File: config.mk
export PLATFORM = ihp-sg13g2
export DESIGN_NAME = x_writeback_arbiter_flat
export DESIGN_NICKNAME = d
export VERILOG_FILES = /design/src/rtl/riscv_pkg.sv /design/src/rtl/x_writeback_arbiter_if.sv /design/src/rtl/x_writeback_arbiter_fifo.sv /design/src/rtl/x_writeback_arbiter.sv /design/src/flat_wrapper.sv
export SDC_FILE = /design/constraint.sdc
export NUM_CORES = 1
export LEC_CHECK = 0
export BUFFER_PORTS_ARGS = -buffer_cell sg13g2_buf_4
export CAP_MARGIN = 20
export CORE_ASPECT_RATIO = 1.1
export CORE_MARGIN = 20
export CORE_UTILIZATION = 60
export DETAILED_ROUTE_END_ITERATION = 7
export HOLD_SLACK_MARGIN = 0.12
export PLACE_DENSITY_LB_ADDON = 0.15
export SYNTH_ARGS = -nofsm -noshare
export SYNTH_HDL_FRONTEND = slang
export SYNTH_SLANG_ARGS = --single-unit
File: constraint.sdc
create_clock -name iCLK -period 3 [get_ports iCLK]
set_input_delay 0.15 -clock iCLK [delete_from_list [all_inputs] [get_ports iCLK]]
set_output_delay 0.15 -clock iCLK [all_outputs]
set_load 0.02 [all_outputs]
File: src/rtl/riscv_pkg.sv
// Shared writeback types: data width, register address width, queued result entry.
// Imported by the writeback arbiter, its interface and its result FIFO.
package riscv_pkg;

    localparam int XLEN       = 32;
    localparam int REG_ADDR_W = 5;

    typedef struct packed {
        logic [REG_ADDR_W-1:0] rd;
        logic [XLEN-1:0]       data;
    } wb_entry_t;

    typedef enum logic {
        HOLD_OFF,
        HOLD_ON
    } hold_state_t;

    function automatic logic [31:0] rdOneHot(input logic [REG_ADDR_W-1:0] rd);
        return (rd == '0) ? 32'h0 : (32'h1 << rd);
    endfunction

endpackage

File: src/rtl/x_writeback_arbiter_if.sv
// ALU / MDU / regfile-write bundle of the writeback arbiter.
// WB_FWD_EN adds the two operand forwarding lookup ports.
interface x_writeback_arbiter_if;
    import riscv_pkg::*;

    logic                  iALU_VALID;
    logic [REG_ADDR_W-1:0] iALU_RD;
    logic [XLEN-1:0]       iALU_DATA;
    logic                  iMDU_VALID;
    logic                  oMDU_READY;
    logic [REG_ADDR_W-1:0] iMDU_RD;
    logic [XLEN-1:0]       iMDU_DATA;
    logic                  oALU_HOLD;
    logic [REG_ADDR_W-1:0] oWB_RD;
    logic [XLEN-1:0]       oWB_DATA;
    logic [31:0]           oPEND_MASK;
`ifdef WB_FWD_EN
    logic [REG_ADDR_W-1:0] iFWD_RS1;
    logic [REG_ADDR_W-1:0] iFWD_RS2;
    logic                  oFWD_HIT1;
    logic                  oFWD_HIT2;
    logic [XLEN-1:0]       oFWD_DATA1;
    logic [XLEN-1:0]       oFWD_DATA2;

    modport master (
        output iALU_VALID, iALU_RD, iALU_DATA,
        output iMDU_VALID, iMDU_RD, iMDU_DATA,
        output iFWD_RS1, iFWD_RS2,
        input  oMDU_READY, oALU_HOLD,
        input  oWB_RD, oWB_DATA, oPEND_MASK,
        input  oFWD_HIT1, oFWD_HIT2,
        input  oFWD_DATA1, oFWD_DATA2
    );

    modport slave (
        input  iALU_VALID, iALU_RD, iALU_DATA,
        input  iMDU_VALID, iMDU_RD, iMDU_DATA,
        input  iFWD_RS1, iFWD_RS2,
        output oMDU_READY, oALU_HOLD,
        output oWB_RD, oWB_DATA, oPEND_MASK,
        output oFWD_HIT1, oFWD_HIT2,
        output oFWD_DATA1, oFWD_DATA2
    );
`else
    modport master (
        output iALU_VALID, iALU_RD, iALU_DATA,
        output iMDU_VALID, iMDU_RD, iMDU_DATA,
        input  oMDU_READY, oALU_HOLD,
        input  oWB_RD, oWB_DATA, oPEND_MASK
    );

    modport slave (
        input  iALU_VALID, iALU_RD, iALU_DATA,
        input  iMDU_VALID, iMDU_RD, iMDU_DATA,
        output oMDU_READY, oALU_HOLD,
        output oWB_RD, oWB_DATA, oPEND_MASK
    );
`endif

endinterface

File: src/rtl/x_writeback_arbiter_fifo.sv
// In-order queue of MDU results waiting for the regfile write port.
// Full/empty come from a separate count; the raw entry array is exposed for scans.
module wb_result_fifo
    import riscv_pkg::*;
#(
    parameter  int DEPTH = 4,
    localparam int PW    = $clog2(DEPTH),
    localparam int CW    = PW + 1
) (
    input  logic          iCLK,
    input  logic          iRST,
    input  logic          push,
    input  wb_entry_t     pushEntry,
    input  logic          pop,
    output wb_entry_t     head,
    output logic [CW-1:0] count,
    output logic [PW-1:0] rdPtr,
    output wb_entry_t     entries [DEPTH]
);

    wb_entry_t     mem [DEPTH];
    logic [PW-1:0] wrPtr;

    always_ff @(posedge iCLK) begin
        if (push) begin
            mem[wrPtr] <= pushEntry;
        end
    end

    always_ff @(posedge iCLK) begin
        if (iRST) begin
            wrPtr <= '0;
            rdPtr <= '0;
            count <= '0;
        end else begin
            if (push) begin
                wrPtr <= wrPtr + PW'(1);
            end
            if (pop) begin
                rdPtr <= rdPtr + PW'(1);
            end
            count <= count + CW'(push) - CW'(pop);
        end
    end

    assign head    = mem[rdPtr];
    assign entries = mem;

endmodule

File: src/rtl/x_writeback_arbiter.sv
// Regfile write-port arbiter: ALU first, MDU results queued, pending-write mask.
// Define WB_FWD_EN to add combinational operand forwarding from queued results.
module x_writeback_arbiter
    import riscv_pkg::*;
#(
    parameter  int DEPTH = 4,
    localparam int PW    = $clog2(DEPTH),
    localparam int CW    = PW + 1
) (
    input logic                  iCLK,
    input logic                  iRST,
    x_writeback_arbiter_if.slave bus
);

    wb_entry_t     head;
    wb_entry_t     entries [DEPTH];
    wb_entry_t     winner;
    wb_entry_t     wbReg;
    logic [CW-1:0] count;
    logic [CW-1:0] cntNext;
    logic [PW-1:0] rdPtr;
    logic          fifoPush;
    logic          fifoPop;
    logic          full;
    logic          empty;
    logic          mduXfer;
    logic          hold;
    logic          selHold;
    logic          selAlu;
    logic          selHead;
    logic          selByp;
    hold_state_t   holdState;
    hold_state_t   holdNext;

    wb_result_fifo #(.DEPTH(DEPTH)) uFifo (
        .iCLK      (iCLK),
        .iRST      (iRST),
        .push      (fifoPush),
        .pushEntry ({bus.iMDU_RD, bus.iMDU_DATA}),
        .pop       (fifoPop),
        .head      (head),
        .count     (count),
        .rdPtr     (rdPtr),
        .entries   (entries)
    );

    assign full    = (count == CW'(DEPTH));
    assign empty   = (count == '0);
    assign mduXfer = bus.iMDU_VALID & ~full;

    // One-hot select so the decoder below stays a parallel case.
    assign selHold = hold;
    assign selAlu  = ~hold & bus.iALU_VALID & (bus.iALU_RD != '0);
    assign selHead = ~hold & ~selAlu & ~empty;
    assign selByp  = ~hold & ~selAlu & empty & mduXfer;

    always_comb begin
        winner  = '0;
        fifoPop = 1'b0;
        unique case (1'b1)
            selHold: begin
                fifoPop = ~empty;
                winner  = empty ? '0 : head;
            end
            selAlu: begin
                winner.rd   = bus.iALU_RD;
                winner.data = bus.iALU_DATA;
            end
            selHead: begin
                fifoPop = 1'b1;
                winner  = head;
            end
            selByp: begin
                if (bus.iMDU_RD != '0) begin
                    winner.rd   = bus.iMDU_RD;
                    winner.data = bus.iMDU_DATA;
                end
            end
            default: winner = '0;
        endcase
    end

    assign fifoPush = mduXfer & ~selByp & (bus.iMDU_RD != '0);
    assign cntNext  = count + CW'(fifoPush) - CW'(fifoPop);

    always_ff @(posedge iCLK) begin
        if (iRST) begin
            wbReg <= '0;
        end else begin
            wbReg <= winner;
        end
    end

    always_ff @(posedge iCLK) begin
        if (iRST) begin
            holdState <= HOLD_OFF;
        end else begin
            holdState <= holdNext;
        end
    end

    // Set at full, released only below DEPTH-1 to avoid toggling.
    always_comb begin
        holdNext = holdState;
        unique case (holdState)
            HOLD_OFF: if (cntNext == CW'(DEPTH)) holdNext = HOLD_ON;
            HOLD_ON:  if (cntNext < CW'(DEPTH - 1)) holdNext = HOLD_OFF;
            default:  holdNext = HOLD_OFF;
        endcase
    end

    always_comb begin
        hold = (holdState == HOLD_ON);
    end

    always_comb begin
        bus.oPEND_MASK = rdOneHot(wbReg.rd);
        for (int i = 0; i < DEPTH; i++) begin
            if (CW'(i) < count) begin
                bus.oPEND_MASK |= rdOneHot(entries[rdPtr + PW'(i)].rd);
            end
        end
    end

    assign bus.oMDU_READY = ~full;
    assign bus.oALU_HOLD  = hold;
    assign bus.oWB_RD     = wbReg.rd;
    assign bus.oWB_DATA   = wbReg.data;

`ifdef WB_FWD_EN
    // Scan oldest to youngest so the last match wins.
    function automatic logic [XLEN:0] fwdLookup(input logic [REG_ADDR_W-1:0] rs);
        logic            hit;
        logic [XLEN-1:0] data;
        hit  = (rs != '0) && (wbReg.rd == rs);
        data = hit ? wbReg.data : '0;
        for (int i = 0; i < DEPTH; i++) begin
            if ((rs != '0) && (CW'(i) < count)
                && (entries[rdPtr + PW'(i)].rd == rs)) begin
                hit  = 1'b1;
                data = entries[rdPtr + PW'(i)].data;
            end
        end
        return {hit, data};
    endfunction

    always_comb begin
        {bus.oFWD_HIT1, bus.oFWD_DATA1} = fwdLookup(bus.iFWD_RS1);
        {bus.oFWD_HIT2, bus.oFWD_DATA2} = fwdLookup(bus.iFWD_RS2);
    end
`endif

    aluDuringHold: assert property (
        @(posedge iCLK) disable iff (iRST) !(hold && bus.iALU_VALID)
    );

endmodule

File: src/flat_wrapper.sv
// flat-port wrapper written by rule: the top's interface ports become plain ports
module x_writeback_arbiter_flat import riscv_pkg::*;
#(
    parameter  int DEPTH = 4,
    localparam int PW    = $clog2(DEPTH),
    localparam int CW    = PW + 1
)
  (iCLK, iRST, bus_iALU_VALID, bus_iALU_RD, bus_iALU_DATA, bus_iMDU_VALID, bus_iMDU_RD, bus_iMDU_DATA, bus_oMDU_READY, bus_oALU_HOLD, bus_oWB_RD, bus_oWB_DATA, bus_oPEND_MASK);
  x_writeback_arbiter_if bus_i ();
  input logic iCLK;
  input logic iRST;
  input wire logic [$bits(bus_i.iALU_VALID)-1:0] bus_iALU_VALID;
  input wire logic [$bits(bus_i.iALU_RD)-1:0] bus_iALU_RD;
  input wire logic [$bits(bus_i.iALU_DATA)-1:0] bus_iALU_DATA;
  input wire logic [$bits(bus_i.iMDU_VALID)-1:0] bus_iMDU_VALID;
  input wire logic [$bits(bus_i.iMDU_RD)-1:0] bus_iMDU_RD;
  input wire logic [$bits(bus_i.iMDU_DATA)-1:0] bus_iMDU_DATA;
  output wire logic [$bits(bus_i.oMDU_READY)-1:0] bus_oMDU_READY;
  output wire logic [$bits(bus_i.oALU_HOLD)-1:0] bus_oALU_HOLD;
  output wire logic [$bits(bus_i.oWB_RD)-1:0] bus_oWB_RD;
  output wire logic [$bits(bus_i.oWB_DATA)-1:0] bus_oWB_DATA;
  output wire logic [$bits(bus_i.oPEND_MASK)-1:0] bus_oPEND_MASK;
  assign bus_i.iALU_VALID = bus_iALU_VALID;
  assign bus_i.iALU_RD = bus_iALU_RD;
  assign bus_i.iALU_DATA = bus_iALU_DATA;
  assign bus_i.iMDU_VALID = bus_iMDU_VALID;
  assign bus_i.iMDU_RD = bus_iMDU_RD;
  assign bus_i.iMDU_DATA = bus_iMDU_DATA;
  assign bus_oMDU_READY = bus_i.oMDU_READY;
  assign bus_oALU_HOLD = bus_i.oALU_HOLD;
  assign bus_oWB_RD = bus_i.oWB_RD;
  assign bus_oWB_DATA = bus_i.oWB_DATA;
  assign bus_oPEND_MASK = bus_i.oPEND_MASK;
  x_writeback_arbiter #(.DEPTH(DEPTH)) u_core (.iCLK(iCLK), .iRST(iRST), .bus(bus_i));
endmodule
==> impl_metrics.json <==
{
  "cts_made_buffers": 49,
  "ir_drop_v": 0.00849,
  "dp_hpwl_mm": 29.1,
  "hp-class": "in2reg",
  "grt_pass1_wl_mm": 61.9,
  "busiest_layer": "Metal2",
  "gp_congestion": 0.560,
  "cts_setup_buffers": 0,
  "final_nets": 1400,
  "crit_path_cell_trace": "nor3_2 -> nand2b_2 -> nor4_2 -> and2_1 -> buf_1 -> buf_1 -> nand2_2 -> a21oi_1 -> dlygate4sd3_1",
  "clk_pin_slew_ps": 30,
  "status": "complete, but fails checks",
  "gr-usage-metal4": 0.00316,
  "clock_latency_ps": 370,
  "critPathTopFamily": "simple AND/OR/NAND/NOR gates",
  "ctsHoldBuffers": 75,
  "die_h_um": 227,
  "finalHoldViolCount": 0,
  "io_buffer_count": 147,
  "synth-seq-cells": 193,
  "arrival_ps": 2660,
  "worst_slew_pin_slew_ps": 561,
  "tns_ps": 0,
  "wl_metal4_mm": 1.59,
  "wl_metal3_mm": 17.2,
  "p_per_area_nw_per_um2": 458,
  "multi_input_area_um2": 8420,
  "syn_to_final_growth_pct": 29.0,
  "rsz0062_at_grt": "false",
  "grtUsageTotal": 0.113,
  "tap-cell-count": 0,
  "htreeDepth": 5,
  "startpoint_type": "flip-flop",
  "setup_viol": 0,
  "netlist_instances": 888,
  "crit_fanout": 8,
  "die_width_um": 210,
  "synth_most_common_cell": "dfrbpq_1",
  "failed_checks": "fanout limit",
  "core_region_area_um2": 30800,
  "finish.utilization": 0.802,
  "final-max-slew-violation-count": 0,
  "synth_warnings": 1,
  "antenna_found_initial": 0,
  "crit_type": "reg2reg",
  "remaining_drc_errors": 0,
  "yosys.area.top_type": "dfrbpq_1",
  "synth_area_per_cell_um2": 21.6,
  "clock_sinks": 193,
  "max_freq_mhz": 414,
  "layout-drive-gt1-share": 0.196,
  "synth_cell_type_count": 37,
  "synthFlopType": "dfrbpq_1",
  "grt-ovfl-total": 0,
  "gr-usage-metal2": 0.291,
  "max_cap_viol_count": 0,
  "drt_iter0_markers": 466,
  "crit_path_top_delay_cell": "dlygate4sd3_1",
  "cts_resized": 0,
  "detail-route-antenna-nets": 0,
  "relSlewSlack": 0.776,
  "slowest_delay_ps": 390,
  "period_minus_slack_ps": 2410,
  "diodes": 0,
  "synthTopCellsByCount": "dfrbpq_1, mux2_1, a22oi_1",
  "routed_wl_mm": 40.0,
  "critical_path_buf_inv_count": 3,
  "grt_start_max_net_pins": 17,
  "clockRootBuffer": "buf_8",
  "n_fill_cell": 1107,
  "io_pins": 149,
  "period_share": 0.805,
  "start_util": 0.622,
  "viasPerCell": 6.20,
  "wire_per_inst_um": 30.3,
  "grtUsagemetal3": 0.170,
  "dr.pass1.iters": 4,
  "leakage_nw": 601,
  "synth_top_area_share": 0.493,
  "vias": 8191,
  "num_rows": 48,
  "crit_top_cell": "buf_1",
  "end_kind": "flip-flop",
  "synth_area_um2": 19200,
  "dieArea_um2": 47900,
  "ff_latch_area_um2": 9450,
  "yosysSeqAreaShare": 0.493,
  "fin_skew_ps": 7.13,
  "crit_required_ps": 3250,
  "grt_pass1_vias": 8551,
  "cts_tree": "built",
  "drv_fanout": 1,
  "yosys-top-cells-area": "dfrbpq_1, mux2_1, mux4_1, a22oi_1, buf_1",
  "clock_path_buffers": 3,
  "wirelength_metal2_mm": 21.1
}
per-layer routing:
metal   vias to the layer above  share of wire
Metal5                        -         0.0019
Metal4                       20          0.040
Metal3                      265           0.43
Metal2                     3778           0.53
Metal1                     4128              -
final timing paths:
kind | start | endpoint | slack (ps) | cells after the start
setup / recovery | u_core.uFifo.count[1] | u_core.bus.oWB_DATA[20] | 590 | 9
hold / removal | bus_iMDU_VALID | u_core.bus.oWB_RD[3] | 160 | 5
setup reg to reg | u_core.uFifo.count[1] | u_core.bus.oWB_DATA[20] | 590 | 9
hold reg to reg | u_core.uFifo.entries[89] | u_core.uFifo.entries[89] | 320 | 1
layout make-up:
class | instances | share of cell area
flip-flops and latches | 193 | 0.382
multi-input cells | 580 | 0.341
repair buffers | 286 | 0.155
clock buffers | 49 | 0.0608
tie cells | 194 | 0.0569
inverters | 18 | 0.00396
clock inverters | 1 | 0.000220
layout by cell type (no fill, tap or decap), drive strengths merged, types with 26 or more instances in the layout:
master / synthesis / layout
buf: 95 / 260
and2: 26 / 26
nand2: 75 / 75
nand3: 33 / 33
mux2: 152 / 152
dlygate4sd3: 0 / 75
dfrbpq: 193 / 193
tiehi: 1 / 193
nor2: 31 / 31
a21oi: 39 / 39
mux4: 50 / 50
a22oi: 98 / 98
report_power, final:
part / internal [mW] / switching, mW
Sequential: 5.02 / 0.475
Clock: 1.58 / 0.780
Combinational: 1.87 / 1.60
Total: 8.47 / 2.85
state kept, by name (all words and copies together) (netlist names):
register,count
u_core.uFifo.wrPtr,2
u_core.uFifo.count,3
u_core.bus.oALU_HOLD,1
u_core.uFifo.rdPtr,2
u_core.bus.oWB_DATA,32
u_core.uFifo.entries,148
u_core.bus.oWB_RD,5
worst reg2reg max path, stage by stage, from the launching register on:
cell and delay (ps):
dfrbpq_1 250, nor3_2 270, nand2b_2 130, nor4_2 270, and2_1 330, buf_1 210, buf_1 270, nand2_2 100
a21oi_1 80, dlygate4sd3_1 390
cells by family after synthesis:
| family | synth area share |
|---|---|
| buffers and inverters | 0.0668 |
| AOI/OAI and AO/OA | 0.0851 |
| other | 0.000757 |
| DFF | 0.493 |
| and+or+nand+nor | 0.105 |
| xor gates and xnor gates | 0.00530 |
| muxes | 0.243 |
per-stage QoR:
step / cell area, µm² / hold WS, ps / worst slack (ps) / total power [mW] / instances
detailed placement: 22000 / 310 / 750 / 8.77 / 1196
CTS: 24700 / 149 / 627 / 11.3 / 1321
global route: 24700 / 178 / 402 / 11.8 / 1321
global placement: 22000 / 308 / 939 / 8.68 / 1196
floorplan: 20600 / 248 / 1470 / 7.93 / 1080
finish: 24700 / 162 / 586 / 11.3 / 1321
No activity file was read; power rests on OpenSTA's default activity.
